===== config.mk =====
export PLATFORM = ihp-sg13g2
export DESIGN_NAME = tone_source_arbiter
export DESIGN_NICKNAME = d
export VERILOG_FILES = /design/src/rtl/tone_source_arbiter.sv
export SDC_FILE = /design/constraint.sdc
export NUM_CORES = 1
export LEC_CHECK = 0
export BUFFER_PORTS_ARGS = -buffer_cell sg13g2_buf_2
export CAP_MARGIN = 20
export CORE_MARGIN = 17
export CORE_UTILIZATION = 40
export CTS_BUF_LIST = sg13g2_buf_16
export DETAILED_ROUTE_END_ITERATION = 8
export SLEW_MARGIN = 20
export SYNTH_ARGS = -nofsm -noshare
export SYNTH_HDL_FRONTEND = slang
export SYNTH_SLANG_ARGS = --single-unit

===== constraint.sdc =====
create_clock -name clk -period 2 [get_ports clk]
set_input_delay 0.2 -clock clk [delete_from_list [all_inputs] [get_ports clk]]
set_output_delay 0.2 -clock clk [all_outputs]
set_load 0.1 [all_outputs]

===== src/rtl/tone_source_arbiter.sv =====
`default_nettype none
// ============================================================================
// Module   : tone_source_arbiter
// Purpose  : Shares one beeper voice between the matrix keyboard (mx), the
//            PS/2 keyboard (kb) and the song player (sg). Manual notes are
//            debounced before they may win; after the last manual release the
//            voice stays silent for a beat-counted interval before the song
//            gets it back. Priority is mx > kb > sg, gated by the func mode.
// Ports    : clk, rst          - clock, asynchronous active-high reset
//            i_func            - 00 manual, 01 song, 10 song+manual, 11 mute
//            i_beat            - one-clk pulse per 1/4 beat
//            i_med_*, i_low_*  - note codes per source (0 = none)
//            o_med, o_low      - registered note to the voice
//            o_grant           - registered one-hot {sg,kb,mx}
//            o_song_pause      - freeze request to the song player
//            o_hold_act        - high while the post-release silence runs
// Revision : 1.0 - initial release
// ============================================================================
module tone_source_arbiter #(
  parameter int STABLE_CYC = 16,
  parameter int HOLD_BEATS = 4,
  parameter int CNT_W      = 8
) (
  input  logic       clk,
  input  logic       rst,
  input  logic [1:0] i_func,
  input  logic       i_beat,
  input  logic [3:0] i_med_mx,
  input  logic [3:0] i_low_mx,
  input  logic [3:0] i_med_kb,
  input  logic [3:0] i_low_kb,
  input  logic [3:0] i_med_sg,
  input  logic [3:0] i_low_sg,
  output logic [3:0] o_med,
  output logic [3:0] o_low,
  output logic [2:0] o_grant,
  output logic       o_song_pause,
  output logic       o_hold_act
);

  localparam logic [CNT_W-1:0] c_stable    = CNT_W'(STABLE_CYC);
  localparam int               c_hold_w    = $clog2(HOLD_BEATS + 2);
  localparam logic [c_hold_w-1:0] c_hold_init = c_hold_w'(HOLD_BEATS);
  localparam logic [c_hold_w-1:0] c_hold_last = c_hold_w'(1);

  typedef enum logic [1:0] {
    ST_IDLE = 2'd0,
    ST_SONG = 2'd1,
    ST_MAN  = 2'd2,
    ST_HOLD = 2'd3
  } state_t;

  // Manual sources: index 0 = mx, index 1 = kb.
  logic [1:0][7:0] w_code;
  logic [1:0]      w_req;
  logic [1:0]      w_act;

  assign w_code = {{i_med_kb, i_low_kb}, {i_med_mx, i_low_mx}};
  assign w_act  = {|w_code[1], |w_code[0]};

  // A manual code qualifies only after it has been nonzero and unchanged for
  // STABLE_CYC cycles; the request also falls the very cycle the code moves.
  generate
    for (genvar g = 0; g < 2; g++) begin : g_qual
      logic [7:0]       r_prev;
      logic [CNT_W-1:0] r_cnt;

      always_ff @(posedge clk or posedge rst) begin
        if (rst) begin
          r_prev <= '0;
          r_cnt  <= '0;
        end else begin
          r_prev <= w_code[g];
          if ((w_code[g] == '0) || (w_code[g] != r_prev)) begin
            r_cnt <= '0;
          end else if (r_cnt != c_stable) begin
            r_cnt <= r_cnt + 1'b1;
          end
        end
      end

      assign w_req[g] = (r_cnt == c_stable) && (w_code[g] == r_prev) && w_act[g];
    end
  endgenerate

  logic w_req_sg;
  logic w_legal_man;
  logic w_legal_sg;

  assign w_req_sg    = |{i_med_sg, i_low_sg};
  assign w_legal_man = (i_func == 2'b00) || (i_func == 2'b10);
  assign w_legal_sg  = (i_func == 2'b01) || (i_func == 2'b10);

  state_t              r_state, w_state_nxt;
  logic                r_sel_kb, w_sel_kb_nxt;
  logic [c_hold_w-1:0] r_hold_cnt, w_hold_nxt;
  logic [7:0]          r_man_note;

  always_comb begin
    w_state_nxt  = r_state;
    w_sel_kb_nxt = r_sel_kb;
    w_hold_nxt   = r_hold_cnt;
    case (r_state)
      ST_IDLE: begin
        if (w_legal_man && (|w_req)) begin
          w_state_nxt  = ST_MAN;
          w_sel_kb_nxt = ~w_req[0];
        end else if (w_legal_sg && w_req_sg) begin
          w_state_nxt = ST_SONG;
        end
      end
      ST_SONG: begin
        if (!w_legal_sg) begin
          w_state_nxt = ST_IDLE;
        end else if (w_legal_man && (|w_req)) begin
          w_state_nxt  = ST_MAN;
          w_sel_kb_nxt = ~w_req[0];
        end else if (!w_req_sg) begin
          w_state_nxt = ST_IDLE;
        end
      end
      ST_MAN: begin
        if (!w_legal_man) begin
          // Leaving manual mode (01 or 11) abandons the silence interval.
          w_state_nxt = ST_IDLE;
        end else if (r_sel_kb && w_req[0]) begin
          w_sel_kb_nxt = 1'b0;
        end else if (!w_act[r_sel_kb]) begin
          if (w_req[~r_sel_kb]) begin
            w_sel_kb_nxt = ~r_sel_kb;
          end else if (HOLD_BEATS == 0) begin
            w_state_nxt = ST_IDLE;
          end else begin
            w_state_nxt = ST_HOLD;
            w_hold_nxt  = c_hold_init;
          end
        end
      end
      ST_HOLD: begin
        // A manual request beats a coincident final beat.
        if (!w_legal_man) begin
          w_state_nxt = ST_IDLE;
        end else if (|w_req) begin
          w_state_nxt  = ST_MAN;
          w_sel_kb_nxt = ~w_req[0];
        end else if (i_beat) begin
          if (r_hold_cnt == c_hold_last) begin
            w_state_nxt = ST_IDLE;
          end else begin
            w_hold_nxt = r_hold_cnt - 1'b1;
          end
        end
      end
      default: w_state_nxt = ST_IDLE;
    endcase
  end

  always_ff @(posedge clk or posedge rst) begin
    if (rst) begin
      r_state    <= ST_IDLE;
      r_sel_kb   <= 1'b0;
      r_hold_cnt <= '0;
      r_man_note <= '0;
    end else begin
      r_state    <= w_state_nxt;
      r_sel_kb   <= w_sel_kb_nxt;
      r_hold_cnt <= w_hold_nxt;
      // Only a qualified code is latched, so a re-qualifying source keeps
      // its previous note sounding.
      if ((w_state_nxt == ST_MAN) && w_req[w_sel_kb_nxt]) begin
        r_man_note <= w_code[w_sel_kb_nxt];
      end
    end
  end

  // Grant of the current state, masked when the mode no longer allows it.
  logic [2:0] w_grant;
  logic       w_pause;

  always_comb begin
    w_grant = 3'b000;
    case (r_state)
      ST_SONG: w_grant = w_legal_sg ? 3'b100 : 3'b000;
      ST_MAN:  w_grant = w_legal_man ? (r_sel_kb ? 3'b010 : 3'b001) : 3'b000;
      default: w_grant = 3'b000;
    endcase
  end

  assign w_pause = ((r_state == ST_MAN) || (r_state == ST_HOLD)) && (i_func == 2'b10);

  always_ff @(posedge clk or posedge rst) begin
    if (rst) begin
      o_med        <= '0;
      o_low        <= '0;
      o_grant      <= '0;
      o_song_pause <= 1'b0;
      o_hold_act   <= 1'b0;
    end else begin
      o_grant      <= w_grant;
      o_song_pause <= w_pause;
      o_hold_act   <= (r_state == ST_HOLD);
      if (w_grant[2]) begin
        {o_med, o_low} <= {i_med_sg, i_low_sg};
      end else if (|w_grant[1:0]) begin
        {o_med, o_low} <= r_man_note;
      end else begin
        {o_med, o_low} <= '0;
      end
    end
  end

endmodule
`default_nettype wire


===== ihp-sg13g2_excerpts/config.mk =====
# Some lines of ihp-sg13g2/config.mk
# A value set with ?= is a default, which the design's own settings replace.
export DONT_USE_CELLS += \
sg13g2_lgcp_1 \
sg13g2_sighold \
sg13g2_slgcp_1 \
sg13g2_dfrbp_2
export IO_PLACER_V ?= Metal2
export IO_PLACER_H ?= Metal3
export CORE_MARGIN ?= 17.5
export PLACE_DENSITY ?= 0.65
export MIN_ROUTING_LAYER    ?= Metal2
export MAX_ROUTING_LAYER    ?= Metal5

===== ihp-sg13g2_excerpts/tech.lef =====
# Some lines of ihp-sg13g2/lef/sg13g2_tech.lef
LAYER Metal1
  TYPE ROUTING ;
  DIRECTION HORIZONTAL ;
  PITCH 0.42 ;
  WIDTH 0.16 ;
END Metal1
LAYER Metal2
  TYPE ROUTING ;
  DIRECTION VERTICAL ;
  PITCH 0.48 ;
  WIDTH 0.20 ;
END Metal2
LAYER Metal3
  TYPE ROUTING ;
  DIRECTION HORIZONTAL ;
  PITCH 0.42 ;
  WIDTH 0.20 ;
END Metal3
LAYER Metal4
  TYPE ROUTING ;
  DIRECTION VERTICAL ;
  PITCH 0.48 ;
  WIDTH 0.20 ;
END Metal4
LAYER Metal5
  TYPE ROUTING ;
  DIRECTION HORIZONTAL ;
  PITCH 0.42 ;
  WIDTH 0.20 ;
END Metal5
# Some lines of ihp-sg13g2/lef/sg13g2_stdcell.lef
SITE CoreSite
  CLASS CORE ;
  SIZE 0.48 BY 3.78 ;
END CoreSite

===== ihp-sg13g2_excerpts/setRC.tcl =====
# Some lines of ihp-sg13g2/setRC.tcl
# Resistance in kohm and capacitance in pF, per um of wire. Final timing uses extracted values instead.
set_layer_rc -layer Metal2 -resistance 2.53519E-03 -capacitance 1.69121E-04
set_layer_rc -layer Metal3 -resistance 1.54329E-03 -capacitance 1.82832E-04
set_layer_rc -layer Metal4 -resistance 6.31424E-04 -capacitance 1.66454E-04
set_layer_rc -layer Metal5 -resistance 6.84051E-04 -capacitance 8.57431E-05
set_wire_rc -signal -resistance 2.07259E-03 -capacitance 1.73072E-04
set_wire_rc -clock -resistance 2.48603E-03 -capacitance 1.44812E-04

===== ihp-sg13g2_excerpts/cells.lib =====
/* An excerpt, not the whole library; the values are those that the flow read. It holds, for a
   selection of cell families, the type with the most total area after synthesis of the first run.
   It also covers part of the worst setup path after layout of the first run. Some of that path's
   arcs have their delay table, in full. Further tables are examples, with their first few index
   points only. Other cells, attributes and tables are omitted. */
/* ihp-sg13g2/lib/sg13g2_stdcell_typ_1p20V_25C.lib */
library (sg13g2_stdcell_typ_1p20V_25C) {
  delay_model : table_lookup;
  capacitive_load_unit (1,pf);
  leakage_power_unit : "1pW";
  time_unit : "1ns";
  voltage_unit : "1V";
  nom_temperature : 25;
  nom_voltage : 1.2;
  operating_conditions (sg13g2_stdcell_typ_1p20V_25C) {
    process : 1;
    temperature : 25;
    voltage : 1.2;
  }
  power_lut_template (POWER_7x7ds1) {
    variable_1 : input_transition_time;
    variable_2 : total_output_net_capacitance;
  }
  lu_table_template (TIMING_DELAY_7x7ds1) {
    variable_1 : input_net_transition;
    variable_2 : total_output_net_capacitance;
  }
  power_lut_template (passive_POWER_7x1ds1) {
    variable_1 : input_transition_time;
  }
  cell (sg13g2_buf_1) {
    area : 7.2576;
    pin (X) {
      direction : "output";
      function : "A";
      timing () {
        related_pin : "A";
        timing_sense : positive_unate;
        timing_type : combinational;
        cell_fall (TIMING_DELAY_7x7ds1) {
          index_1 ("0.0186, 0.0966, 0.174, 0.3294, 0.6408, 1.263, 2.5074");
          index_2 ("0.001, 0.0234, 0.039, 0.0648, 0.108, 0.18, 0.3");
          values ( \
            "0.0526983, 0.107891, 0.142774, 0.200168, 0.296146, 0.455843, 0.722237", \
            "0.0854813, 0.142136, 0.177085, 0.234525, 0.330515, 0.491617, 0.756459", \
            "0.105421, 0.163464, 0.198522, 0.256115, 0.352066, 0.511884, 0.778005", \
            "0.132725, 0.194589, 0.229552, 0.287209, 0.383192, 0.54323, 0.809102", \
            "0.16867, 0.237272, 0.27227, 0.32979, 0.425438, 0.585066, 0.851331", \
            "0.212305, 0.292907, 0.329177, 0.387075, 0.482603, 0.641712, 0.908017", \
            "0.262584, 0.362418, 0.402889, 0.463657, 0.559591, 0.719389, 0.985341" \
          );
        }
      }
    }
    pin (A) {
      direction : "input";
      capacitance : 0.00226339;
    }
  }
  cell (sg13g2_dfrbpq_1) {
    area : 48.9888;
    cell_leakage_power : 510.516;
    pin (Q) {
      direction : "output";
      function : "IQ";
    }
    pin (CLK) {
      direction : "input";
      capacitance : 0.00276968;
      internal_power () {
        rise_power (passive_POWER_7x1ds1) {
          index_1 ("0.0186, 0.0966");
          values ( \
            "0.0110468, 0.0106605" \
          );
        }
      }
    }
    pin (D) {
      direction : "input";
      capacitance : 0.00141962;
    }
    pin (RESET_B) {
      direction : "input";
      capacitance : 0.00508666;
    }
    ff (IQ,IQN) {
      clear : "RESET_B'";
      clocked_on : "CLK";
      next_state : "D";
    }
  }
  cell (sg13g2_inv_1) {
    area : 5.4432;
    cell_leakage_power : 63.0032;
    pin (Y) {
      direction : "output";
      function : "!(A)";
    }
    pin (A) {
      direction : "input";
      capacitance : 0.00286745;
    }
  }
  cell (sg13g2_mux2_1) {
    area : 18.144;
    cell_leakage_power : 246.339;
    pin (X) {
      direction : "output";
      function : "(!S*A0)+(S*A1)";
    }
    pin (A0) {
      direction : "input";
      capacitance : 0.00278055;
    }
    pin (A1) {
      direction : "input";
      capacitance : 0.00288461;
    }
    pin (S) {
      direction : "input";
      capacitance : 0.00505031;
    }
  }
  cell (sg13g2_nor2_1) {
    area : 7.2576;
    cell_leakage_power : 82.9235;
    pin (Y) {
      direction : "output";
      function : "!(A+B)";
    }
    pin (A) {
      direction : "input";
      capacitance : 0.00304068;
    }
    pin (B) {
      direction : "input";
      capacitance : 0.00291906;
    }
  }
  cell (sg13g2_nor4_1) {
    area : 10.8864;
    pin (Y) {
      direction : "output";
      function : "!(A+B+C+D)";
      timing () {
        related_pin : "A";
        timing_sense : negative_unate;
        timing_type : combinational;
        cell_rise (TIMING_DELAY_7x7ds1) {
          index_1 ("0.0186, 0.0966, 0.174, 0.3294, 0.6408, 1.263, 2.5074");
          index_2 ("0.001, 0.0234, 0.039, 0.0648, 0.108, 0.18, 0.3");
          values ( \
            "0.11587, 0.382602, 0.56597, 0.868755, 1.37557, 2.22015, 3.62772", \
            "0.141161, 0.408673, 0.592505, 0.895954, 1.40331, 2.24826, 3.6561", \
            "0.158012, 0.427982, 0.612178, 0.915749, 1.42368, 2.26837, 3.67606", \
            "0.18102, 0.462158, 0.646941, 0.950795, 1.46273, 2.30383, 3.71338", \
            "0.208862, 0.519243, 0.710474, 1.01744, 1.52613, 2.37165, 3.78028", \
            "0.236476, 0.607658, 0.814623, 1.13724, 1.65633, 2.50466, 3.91235", \
            "0.267911, 0.735866, 0.97832, 1.33281, 1.88841, 2.76148, 4.1777" \
          );
        }
      }
    }
    pin (A) {
      direction : "input";
      capacitance : 0.00298675;
    }
    pin (B) {
      direction : "input";
      capacitance : 0.003003;
    }
    pin (C) {
      direction : "input";
      capacitance : 0.00297233;
    }
    pin (D) {
      direction : "input";
      capacitance : 0.00283259;
    }
  }
  cell (sg13g2_xor2_1) {
    area : 14.5152;
    cell_leakage_power : 184.817;
    pin (X) {
      direction : "output";
      function : "(A^B)";
      internal_power () {
        related_pin : "B";
        rise_power (POWER_7x7ds1) {
          index_1 ("0.0186, 0.0966");
          index_2 ("0.001, 0.0234, 0.039");
          values ( \
            "0.00742155, 0.00698425, 0.00675817", \
            "0.00669373, 0.00663575, 0.00648968" \
          );
        }
      }
    }
    pin (A) {
      direction : "input";
      capacitance : 0.00574527;
    }
    pin (B) {
      direction : "input";
      capacitance : 0.00513561;
    }
  }
}

# Yosys cells after proc, flatten, opt, wreduce, memory -nomap -nowiden
# Cells that the tools add are included.
[classes]
addsub = 3
magnitude_cmp = 3
eq_ne = 23
n_mux = 52
bitwise = 2
n_reduce_logical = 27
[ops]
columns = ["cell", "n"]
rows = [
  ["$mux W8", 6],
  ["$mux W2", 15],
  ["$mux W3", 9],
  ["$reduce_or A8 Y1", 3],
  ["$add A8 B1 Y8 const B", 2],
  ["$eq A8 B5 Y1 const B", 2],
  ["$eq A8 B8 Y1", 2],
  ["$logic_not A8 Y1", 2],
  ["$mux W4", 4],
  ["$ne A2 B2 Y1 const B", 8],
  ["$ne A8 B5 Y1 const B", 2],
  ["$ne A8 B8 Y1", 2],
  ["$mux W1", 14],
  ["$pmux W3 S2", 2],
  ["$logic_and A1 B1 Y1", 9],
  ["$reduce_and A9 Y1", 1],
  ["$eq A2 B2 Y1 const B", 4],
  ["$pmux W2 S4", 1],
  ["$lt A1 B2 Y1 const B", 3],
  ["$reduce_bool A2 Y1", 3],
  ["$logic_or A1 B1 Y1", 5],
  ["$eq A2 B1 Y1 const B", 2],
  ["$logic_not A2 Y1", 2],
  ["$pmux W1 S4", 1],
  ["4 further kinds", 6],
]
[word_totals]
register_bits = 59
inputBits = 29
output_inout_bits = 13
elab_cells = 123

# Depth between registers and ports, before layout
# Gate-level depths: netlist of the first run.
[depth]
ltp_word = 13
mapped_depth = 8
ltp_nobuf = 7

# Worst setup path before layout of the first run
# Ideal clock, no wire load.
[synth_path]
path_type = "in2reg"
startpoint = "input i_low_mx[0]"
endpoint = "register r_man_note[0]"
setup_time_ns = 0.122
t_arrival_ns = 1.301
required_time_ns = 1.878
setup_slack_ns = 0.577
stages = 8
path_buffers = 1
path_cell_list = "xor2_1 > nor4_1 > nand4_1 > or2_1 > o21ai_1 > buf_4 > mux2_1 > mux2_1"
[synth_between]
elab_chain_len = 13
word_cells_on_any_way = 37
classes_between = "2 x eq/ne; 27 x mux; 1 x bitwise; 7 x reduce/logical"
[synth_lines]
columns = ["item", "line_no", "rtl"]
rows = [
  ["start: declaration", "29", "input logic [3:0] i_low_mx,"],
  ["$eq A8 B8 Y1", "82", "assign w_req[g] = (r_cnt == c_stable) && (w_code[g] == r_prev) && w_act[g];"],
  ["$logic_and A1 B1 Y1 (2 in a row)", "82", ""],
  ["$mux W1 (implied by the code) (2 in a row)", "129", "if (w_req[~r_sel_kb]) begin"],
  ["$mux W1", "129", ""],
  ["$mux W1", "128", "end else if (!w_act[r_sel_kb]) begin"],
  ["$mux W1", "126", "end else if (r_sel_kb && w_req[0]) begin"],
  ["$mux W1", "123", "if (!w_legal_man) begin"],
  ["$pmux W1 S4", "103", "case (r_state)"],
  ["$mux W1 (implied by the code) (2 in a row)", "170", "if ((w_state_nxt == ST_MAN) && w_req[w_sel_kb_nxt]) begin"],
  ["$logic_and A1 B1 Y1", "170", ""],
  ["end signal: assignment", "171", "r_man_note <= w_code[w_sel_kb_nxt];"],
  ["end: declaration", "97", "logic [7:0] r_man_note;"],
]
# Parallel ways exist; a longest one is shown, timed or not. The select of a mux whose other input is x is not followed.
# A chain may end at the register's enable or synchronous reset.

# Worst setup path after layout of the first run
[layout_path]
startpoint = "register g_qual[0].r_cnt[6]"
endpoint = "register r_hold_cnt[2]"
[layout_between]
elab_chain_len = 7
word_cells_on_any_way = 11
classes_between = "4 x eq/ne; 2 x mux; 5 x reduce/logical"
[layout_lines]
columns = ["item", "line_no", "rtl"]
rows = [
  ["start: declaration", "66", "logic [CNT_W-1:0] r_cnt;"],
  ["start signal: assignment", "77", "r_cnt <= r_cnt + 1'b1;"],
  ["$eq A8 B5 Y1 *", "82", ""],
  ["$logic_and A1 B1 Y1 * (2 in a row)", "82", ""],
  ["$mux W1 (implied by the code) (2 in a row)", "129", ""],
  ["$ne A2 B2 Y1 (no source line)", "--", ""],
  ["$reduce_and A9 Y1 (no source line) *", "--", ""],
  ["end signal: assignment", "167", "r_hold_cnt <= w_hold_nxt;"],
  ["end: declaration", "96", "logic [c_hold_w-1:0] r_hold_cnt, w_hold_nxt;"],
]
# Every way passes the cells marked *; elsewhere a longest branch is shown, timed or not. The select of a mux whose other input is x is not followed.

# Cells and area after synthesis of the first run, for the excerpt's cell types
[synth_cells_by_type]
columns = ["lib_cell", "n", "total_area_um2"]
rows = [
  ["dfrbpq_1", 59, 2890.3],
  ["xor2_1", 24, 348.4],
  ["mux2_1", 16, 290.3],
  ["nor2_1", 28, 203.2],
  ["nor4_1", 11, 119.8],
  ["inv_1", 21, 114.3],
  ["buf_1", 4, 29.0],
  ["other types (21)", 80, 839.7],
  ["all cells", 243, 4835.0],
]

# Slew, load and delay along the final worst setup path of the first run
# Loads are pin plus wire capacitance. Wire resistance can move a delay away from a plain table lookup.
[layout_path_start]
path_type = "reg2reg"
launch_clock_arrival_ns = 0.2106
[layout_path_arcs]
columns = ["lib_cell", "pins", "edges", "wire_delay_in_ns", "in_slew_ns", "fanout", "output_load_pF", "arc_delay_ns"]
rows = [
  ["dfrbpq_1", "CLK->Q", "rise->fall", 0.0000, 0.0220, 3, 0.0158, 0.1920],
  ["nor4_1", "A->Y", "fall->rise", 0.0002, 0.0564, 1, 0.0038, 0.1611],
  ["and4_1", "C->X", "rise->rise", 0.0000, 0.1259, 2, 0.0114, 0.2112],
  ["nand4_1", "D->Y", "rise->fall", 0.0001, 0.0697, 2, 0.0100, 0.1725],
  ["buf_1", "A->X", "fall->fall", 0.0002, 0.1617, 4, 0.0146, 0.1373],
  ["a22oi_1", "B2->Y", "fall->rise", 0.0001, 0.0564, 5, 0.0246, 0.2049],
  ["nand2b_1", "A_N->Y", "rise->rise", 0.0002, 0.2340, 2, 0.0098, 0.1445],
  ["nand4_1", "B->Y", "rise->fall", 0.0001, 0.0651, 1, 0.0039, 0.1104],
  ["nor2b_1", "B_N->Y", "fall->fall", 0.0000, 0.0880, 1, 0.0019, 0.0909],
]
[layout_capture]
t_arrival_ns = 1.6363
required_time_ns = 2.0910
setup_slack_ns = 0.4547

==> results of run 1 <==
## Yosys cell counts, drive strengths merged
cell type / n / area (um^2)
nor3: 5 / 45.36
a21o: 4 / 50.80
or3: 1 / 12.70
xor2: 24 / 348.4
dfrbpq: 59 / 2890
and2: 7 / 63.50
and4: 1 / 14.52
or2: 1 / 9.072
or4: 1 / 14.52
xnor2: 7 / 101.6
mux2: 16 / 290.3
nand2: 13 / 97.98
nor4: 12 / 141.5
inv: 21 / 114.3
a22oi: 10 / 108.5
o21ai: 8 / 72.58
nand2b: 2 / 18.14
a21oi: 4 / 47.17
a221oi: 2 / 29.03
buf: 5 / 43.55
nand4: 5 / 54.43
nand3: 6 / 54.43
nor2b: 1 / 9.072
nor2: 28 / 203.2
## layer usage
layer | vias to the layer above | routed length, um
Metal1 | 1023 | -
Metal2 | 864 | 4197
Metal3 | 18 | 3661
Metal4 | 0 | 101
Metal5 | - | 0
## worst register-to-register path: cells and delay by family (launching register included)
| kind | cells | stage delay (ns) |
|---|---|---|
| AND/OR/NAND/NOR | 6 | 0.88 |
| AO/OA/AOI/OAI | 1 | 0.21 |
| buffers and inverters | 1 | 0.14 |
| flip-flops | 1 | 0.19 |
## stage by stage
stage	hold WS (ns)	cell area [um^2]	utilization, %
after floorplan	0.2322	4835	-
after global placement	0.3092	5280	45.58
after detailed placement	0.3089	5280	45.58
after CTS	0.09877	6078	52.47
after global routing	0.09733	6078	52.47
final	0.1094	6078	52.47
## layout make-up
class	instances	area share (%)
timing repair buffer	57	8.030
sequential	59	47.55
multi-input combinational	158	29.40
clock buffer	17	12.69
inverter	21	1.881
clock inverter	5	0.4478
## final timing paths
path,from,to,slack (ns),depth (start not counted)
max in group asynchronous,rst,o_song_pause,1.24,4
min,i_low_kb[3],g_qual[1].r_prev[3],0.11,1
max reg2reg,g_qual[0].r_cnt[6],r_hold_cnt[2],0.45,8
max,g_qual[0].r_cnt[6],r_hold_cnt[2],0.45,8
min in group asynchronous,rst,g_qual[0].r_cnt[4],0.23,2
min reg2reg,r_man_note[2],r_man_note[2],0.31,1
## placed cells by master, fill, tap and decap left out
cell type and instances:
a21o_1 4, a21oi_1 2, a21oi_2 2, a221oi_1 2
a22oi_1 10, and2_1 7, and4_1 1, buf_1 16
buf_16 17, buf_2 41, dfrbpq_1 59, inv_1 26
mux2_1 16, nand2_1 12, nand2_2 1, nand2b_1 2
nand3_1 6, nand4_1 5, nor2_1 28, nor2b_1 1
nor3_1 5, nor4_1 11, nor4_2 1, o21ai_1 8
or2_1 1, or3_1 1, or4_1 1, xnor2_1 7
xor2_1 24
## logic make-up after synthesis
logic type             Yosys count  synth area share, %
multiplexers                    16                6.004
AND/OR/NAND/NOR                 83                15.27
buffers and inverters           26                3.265
AO/OA/AOI/OAI                   28                6.372
flip-flops                      59                59.78
XOR/XNOR                        31                9.307
## sequential cells by signal, summed over array words and instances, names as in the netlist
name / count
o_song_pause: 1
g_qual.r_prev: 16
o_grant: 3
o_med: 4
r_sel_kb: 1
o_low: 4
r_man_note: 8
g_qual.r_cnt: 16
r_hold_cnt: 3
o_hold_act: 1
r_state: 2
## power breakdown
group          total (mW)  internal (mW)  switching [mW]
clock network        1.67           1.23           0.435
logic               0.150         0.0489           0.101
registers            1.63           1.62         0.00846
total                3.44           2.90           0.545
==> results.txt, run 1 <==
H-tree depth - 4
max_slew headroom - 86.59%
Pre-Repair DR Iteration Count - 4
Most common cell on crit path - nand4_1
GPL Wtd Cong - 0.4999
syn avg cell area - 19.90 um^2
share of cells above drive strength 1 - 19.56%
failing checks - fanout limit
Setup Skew - 0.006106 ns
fin cells - 317
Die Y - 143.9 um
IO Pins - 42
CTS max path bufs - 2
Buf/Inv on CP - 1
Setup crit end kind - flip-flop
post-place setup slack - 0.4022 ns
Filler Cell Count - 617
clk slew on worst S/H paths - 0.02 ns
total global routing overflow - 0
status - finished, violations left
max-cap violations - 0
Top delay family on crit path - simple AND/OR/NAND/NOR gates
worst-path cell chain - nor4_1 -> and4_1 -> nand4_1 -> buf_1 -> a22oi_1 -> nand2b_1 -> nand4_1 -> nor2b_1
#FFs+latches synth - 59
CTS Buf Count - 17
pins over their fanout limit - 1
global-route wire length before repair - 12690 um
GR Util Metal3 - 9.016%
Yosys cell types - 28
critical path required time - 2.09 ns
Syn Nets - 272
RSZ-0062 raised after global routing - false
antenna cells - 0
sequential fraction of the synthesis area - 59.78%
endpoints failing hold - 0
placed cells - 295
Worst-Margin Slew - 0.3362 ns
YS warnings - 1
Clock Sinks - 59
CTS Root Cell - buf_16
TAP cells - 0
fin nets - 343
cts hold-fix bufs - 0
multi-input logic area - 0.001787 mm^2
Clk Latency, worst-skew pair - 0.21 ns
Final WS setup - 0.4547 ns
PortBufs - 41
initial DRC count - 106
gr busiest metal - Metal2
Pins Over Slew Limit - 0
Avg Vias per Cell - 6.009
vias - 1905
TritonCTS clock tree - done
Die Footprint - 0.02072 mm^2
antenna violations before repair - 0
gr usage total - 5.734%
Peak supply drop - 0.005467 V
final antenna-violating net count - 0
setup violators final - 0
Reg area - 0.002890 mm^2
WL final - 7959 um
fmax - 647.1 MHz
die width - 143.9 um
Syn Inst Count - 243
Mapped Area - 0.004835 mm^2
vias in the first global route - 2009
Hold Crit Class - primary input to flip-flop
HPWL after DPL - 6186 um
Metal2 usage - 14.54%
core box area - 0.01158 mm^2
slowest CP cell - and4_1
fin crit share - 77.27%
crit-path max FO - 5
Fin Setup TNS - 0 ns
row count - 28
CP Launch Type - flip-flop
slowest cell delay on critical path - 0.21 ns
Syn-to-layout area delta - 25.70%
largest net degree at the start of global routing - 17
Initial Util - 41.74%
post-CTS setup buffer count - 0
Pwr Total - 3.443 mW
wire per inst - 25.11 um
WP data arrival - 1.64 ns
CP Class - flip-flop to flip-flop
DRC viols - 0
fin crit period - 1.545 ns
leakage power - 391.8 nW
Post-CTS Resized - 0
Metal4 Track Usage GR - 0%
Cell Pwr Density - 566.5 mW/mm^2
Power figures use the tool's default switching activity.
==> run 2: changes to the inputs <==
clock period = 1.51 ns   (was 2 ns; I/O delays follow)
==> run 2 against run 1 <==
Net effect: the run still ends with fanout limit unresolved; die area did not move; critical endpoint is now r_man_note[0]; register-to-register slack got worse by 0.40 ns; sequential power increased by 33%; sequential cell count stayed put; setup slack got worse by 0.40 ns; power is 33% higher; cell count increased by 7.9%.
==> results.txt, run 2 (synthesis results as in run 1) <==
global-route wire length before repair - 13010 um
fin nets - 368
Internal - 3.844 mW
critical path required time - 1.60 ns
Pwr Total - 4.575 mW
fin cells - 342
Syn-to-layout area delta - 30.47%
pins over their fanout limit - 1
fin util - 54.46%
vias - 1993
Psw - 0.7310 mW
Pins Over Slew Limit - 0
setup violators final - 0
CP Class - flip-flop to flip-flop
Cell Pwr Density - 725.2 mW/mm^2
most frequent cells in the layout - 58 x dfrbpq_1, 45 x buf_2, 36 x buf_1
max-cap violations - 0
Fin Setup TNS - 0 ns
fin crit period - 1.452 ns
HPWL after DPL - 6303 um
fin crit share - 96.15%
Seq pwr share - 47.1%
WL final - 8270 um
fmax - 688.8 MHz
Metal3 Routed Length - 3920 um
multi-input logic area - 0.001820 mm^2
crit-path max FO - 8
total global routing overflow - 0
Clk Latency, worst-skew pair - 0.21 ns
core box area - 0.01158 mm^2
Hold Crit Class - primary input to flip-flop
Setup crit end kind - flip-flop
Pre-Repair DR Iteration Count - 4
die width - 143.9 um
Worst-Margin Slew - 0.2288 ns
Largest regs - g_qual.r_cnt x16, g_qual.r_prev x16, r_man_note x8
Die Footprint - 0.02072 mm^2
antenna cells - 0
switching part of the total - 15.98%
Filler Cell Count - 632
Avg Vias per Cell - 5.827
RSZ-0062 raised after global routing - true
Peak supply drop - 0.009910 V
Metal4 Wirelength - 61 um
placed cells - 318
Area after DPL - 0.005460 mm^2
CTS Root Cell - buf_16
IO Pins - 42
Clk network pwr share - 48.3%
gr usage total - 5.799%
Metal2 Wirelength - 4288 um
H-tree depth - 4
endpoints failing hold - 0
Gate power share - 4.6%
clk slew on worst S/H paths - 0.02 ns
hold_ws - 0.06002 ns
wire per inst - 24.18 um
Reg area - 0.002892 mm^2
CP Launch Type - flip-flop
failing checks - fanout limit
Clock Sinks - 59
TritonCTS clock tree - done
CTS Buf Count - 17
CTS max path bufs - 2
PortBufs - 41
post-place setup slack - -0.01791 ns
share of cells above drive strength 1 - 20.76%
GPL Wtd Cong - 0.4914
most common cell after layout, fill and taps aside - dfrbpq_1
vias in the first global route - 2073
DRC viols - 0
antenna violations before repair - 0
TAP cells - 0
final antenna-violating net count - 0
leakage power - 374.4 nW
Final WS setup - 0.05817 ns
Design Area, Final - 0.006309 mm^2
row count - 28
Initial Util - 41.74%
max_slew headroom - 90.88%
status - finished, violations left
Die Y - 143.9 um
WP data arrival - 1.55 ns
Setup Skew - 0.004084 ns
largest net degree at the start of global routing - 17
initial DRC count - 86
[run 2: changes by cell type in the layout (fill, tap and decap cells not counted), sizes merged]
cell / change
buf: +25
[run 2: power groups by stage]
| stage | sequential, mW | combinational (mW) | clock, mW |
|---|---|---|---|
| after floorplan | 2.23 | 0.0684 | 0 |
| after global placement | 2.17 | 0.205 | 0 |
| after detailed placement | 2.17 | 0.207 | 0 |
| after CTS | 2.16 | 0.207 | 2.24 |
| after global routing | 2.16 | 0.227 | 2.30 |
| final | 2.16 | 0.209 | 2.21 |
[run 2: worst paths after layout]
check,start,depth (start not counted),slack [ns],endpoint
max,g_qual[0].r_cnt[5],8,0.06,r_man_note[0]
min,i_low_mx[1],1,0.06,g_qual[0].r_prev[1]
max reg2reg,g_qual[0].r_cnt[5],8,0.06,r_man_note[0]
min reg2reg,r_man_note[0],2,0.32,o_low[0]
max in group asynchronous,rst,4,0.79,o_med[1]
min in group asynchronous,rst,2,0.19,g_qual[0].r_cnt[4]
[run 2: critical path, cell delays in order (launching register included)]
cell and delay [ns]:
dfrbpq_1 0.18, nor4_2 0.14, and4_1 0.20, nand4_1 0.16, or2_1 0.15, o21ai_1 0.06
buf_4 0.16, mux2_1 0.18, mux2_1 0.11
[run 2: layout make-up]
class,instances,share of cell area (%)
Sequential cell,59,45.84
Multi-Input combinational cell,158,28.85
Clock buffer,17,12.22
Timing Repair Buffer,82,10.84
Inverter,21,1.812
Clock inverter,5,0.4314
[run 2: metal layers]
metal,GRT usage (%),part of all wire [%]
Metal4,0,0.74
Metal2,13.82,52
Metal3,9.803,47
Metal5,0,0
[run 2: repair_timing]
| item | in CTS | in global routing |
|---|---|---|
| hold buffers | 0 | 0 |
| setup buffers | 0 | 2 |
| resized for setup | 0 | 5 |
| endpoints found under the setup margin | 0 | 11 |
| hold endpoints to repair | 0 | 0 |
==> run 3: changes to the inputs <==
ABC_AREA = 1   (was unset)
CAP_MARGIN = unset   (was 20)
==> run 3 against run 2 <==
Net effect: the flow still finishes with violations (fanout limit); maximum frequency about the same; wire length up 5.3%; area after synthesis increased by 7.2%; sequential share of layout area down 2.0 points; synthesized cell count is 35% higher; global-route usage barely moved; critical path depth is 5 higher; clock skew about the same; combinational power rose by 9%; register-to-register slack hardly changed; via count grew 16%; sequential cell count is the same; critical endpoint unchanged; largest cell class unchanged.
==> results.txt, run 3 <==
status - finished, violations left
failing checks - fanout limit
Final WS setup - 0.05944 ns
HPWL after DPL - 6610 um
vias in the first global route - 2343
global-route wire length before repair - 14210 um
Synth top area share - 55.76%
Pre-Repair DR Iteration Count - 4
core box area - 0.01242 mm^2
Hold Crit Class - primary input to flip-flop
max_slew headroom - 91.19%
Main synth FF type - dfrbpq_1
CTS Root Cell - buf_16
fmax - 689.4 MHz
Peak supply drop - 0.009070 V
critical path required time - 1.60 ns
top-count cell post-synth - nand2_1
share of cells above drive strength 1 - 20.81%
fin crit share - 96.06%
pins over their fanout limit - 1
cts hold-fix bufs - 0
gr usage total - 5.842%
Synth area leaders - dfrbpq_1 56%, nand2_1 9.8%, nor2_1 4.8%
sequential fraction of the synthesis area - 55.76%
antenna violations before repair - 0
Largest regs - g_qual.r_cnt x16, g_qual.r_prev x16, r_man_note x8
Worst-Margin Slew - 0.2210 ns
Clk Latency, worst-skew pair - 0.21 ns
Die Y - 147.8 um
Mapped Area - 0.005184 mm^2
final antenna-violating net count - 0
max-cap violations - 0
Pwr Total - 4.607 mW
CTS Buf Count - 17
fin crit period - 1.451 ns
initial DRC count - 118
syn avg cell area - 15.80 um^2
Setup Skew - 0.004315 ns
most frequent cells after synthesis - 70 x nand2_1, 59 x dfrbpq_1, 44 x inv_1
GPL Wtd Cong - 0.5321
fin nets - 444
Pins Over Slew Limit - 0
wire per inst - 20.84 um
Worst Hold Endpoint - g_qual[1].r_prev[2]
Filler Cell Count - 701
FF-to-FF setup slack - 0.06 ns
WL final - 8712 um
TritonCTS clock tree - done
largest net degree at the start of global routing - 17
row count - 29
worst r2r src - g_qual[0].r_prev[7]
leakage power - 405.4 nW
Syn Inst Count - 328
Clock Sinks - 59
Die Footprint - 0.02186 mm^2
most frequent cells in the layout - 69 x nand2_1, 58 x dfrbpq_1, 49 x inv_1
setup violators final - 0
H-tree depth - 4
YS warnings - 1
placed cells - 390
largest area contributor in the synthesized netlist - dfrbpq_1
PortBufs - 41
Min-Delay Path Depth - 1
Initial Util - 41.74%
CTS max path bufs - 2
most common cell after layout, fill and taps aside - nand2_1
origin of the worst min-delay path - i_low_kb[2]
Metal2 Wirelength - 4689 um
R2R Path End - r_man_note[0]
total global routing overflow - 0
Avg Vias per Cell - 5.543
Metal4 Wirelength - 85 um
fin util - 53.11%
TAP cells - 0
die width - 147.8 um
fin cells - 418
antenna cells - 0
IO Pins - 42
vias - 2317
crit-path max FO - 8
CP Launch Type - flip-flop
post-place setup slack - 0.001136 ns
#FFs+latches synth - 59
Yosys cell types - 27
Setup crit end kind - flip-flop
Cell Pwr Density - 698.6 mW/mm^2
hold_ws - 0.05698 ns
Metal3 Routed Length - 3931 um
DRC viols - 0
CP Class - flip-flop to flip-flop
Syn Nets - 357
clk slew on worst S/H paths - 0.02 ns
highest metal used - Metal5
endpoints failing hold - 0
WP data arrival - 1.54 ns
reg2reg path depth - 13
Syn-to-layout area delta - 27.23%
## run 3: changes by cell type after synthesis, moves of 9 or more
cell and delta:
inv_1 +23, nor3_1 +14, o21ai_1 +16, xor2_1 -20, nand2_1 +58, a22oi_1 -9, mux2_1 -16, xnor2_1 +9
nand3_1 +10
## run 3: stage by stage
stage	setup TNS (ns)	cell area [um^2]
final	0	6595
after global routing	-0.2512	6595
after CTS	0	6516
after detailed placement	0	5717
after global placement	-0.01100	5717
after floorplan	0	5184
## run 3: kinds of logic after synthesis
family / synth area share [%]
flip-flops: 55.76
AND/OR/NAND/NOR: 27.65
AO/OA/AOI/OAI: 5.635
buffers and inverters: 5.355
XOR/XNOR: 5.600
## run 3: what timing repair did
| item | 4_1_cts | 5_1_grt |
|---|---|---|
| resized for setup | 0 | 5 |
| setup endpoints to repair | 0 | 8 |
| setup buffers | 0 | 6 |
## run 3: final cells by class
cell class | instances | area (um^2) | share of cell area [%]
clock inverter | 5 | 27.22 | 0.4127
multi-input combinational | 221 | 2034 | 30.84
clock buffer | 17 | 771.1 | 11.69
timing repair buffer | 70 | 616.9 | 9.354
sequential | 59 | 2892 | 43.85
inverter | 46 | 254.0 | 3.851
## run 3: worst max-delay path by stage
stage,startpoint,to
floorplan,rst,g_qual[0].r_cnt[0]
CTS,g_qual[0].r_cnt[0],r_man_note[0]
global route,g_qual[0].r_prev[7],r_man_note[0]
global placement,i_med_mx[3],r_man_note[0]
finish,g_qual[0].r_prev[7],r_man_note[0]
detailed placement,i_med_mx[3],r_man_note[0]
## run 3: layer usage
metal	vias to the layer above	global-route usage, %
Metal2	1017	14.50
Metal1	1272	-
Metal3	26	9.434
Metal4	2	0
Metal5	-	0
## run 3: power by group
part           switching (mW)  internal (mW)  total [mW]
combinational           0.154         0.0747       0.228
sequential             0.0143           2.16        2.17
clock                   0.577           1.63        2.21
total                   0.745           3.86        4.61
## run 3: critical path, cell delays in order (launching register included)
cell	delay, ns
dfrbpq_1	0.17
xnor2_1	0.12
nand2_1	0.09
nor3_1	0.17
nand3_1	0.13
buf_4	0.11
nand2_2	0.04
nand2_2	0.06
nand2_1	0.04
nand2_1	0.06
nand2_2	0.05
buf_2	0.12
nand3_1	0.11
nand2_1	0.05
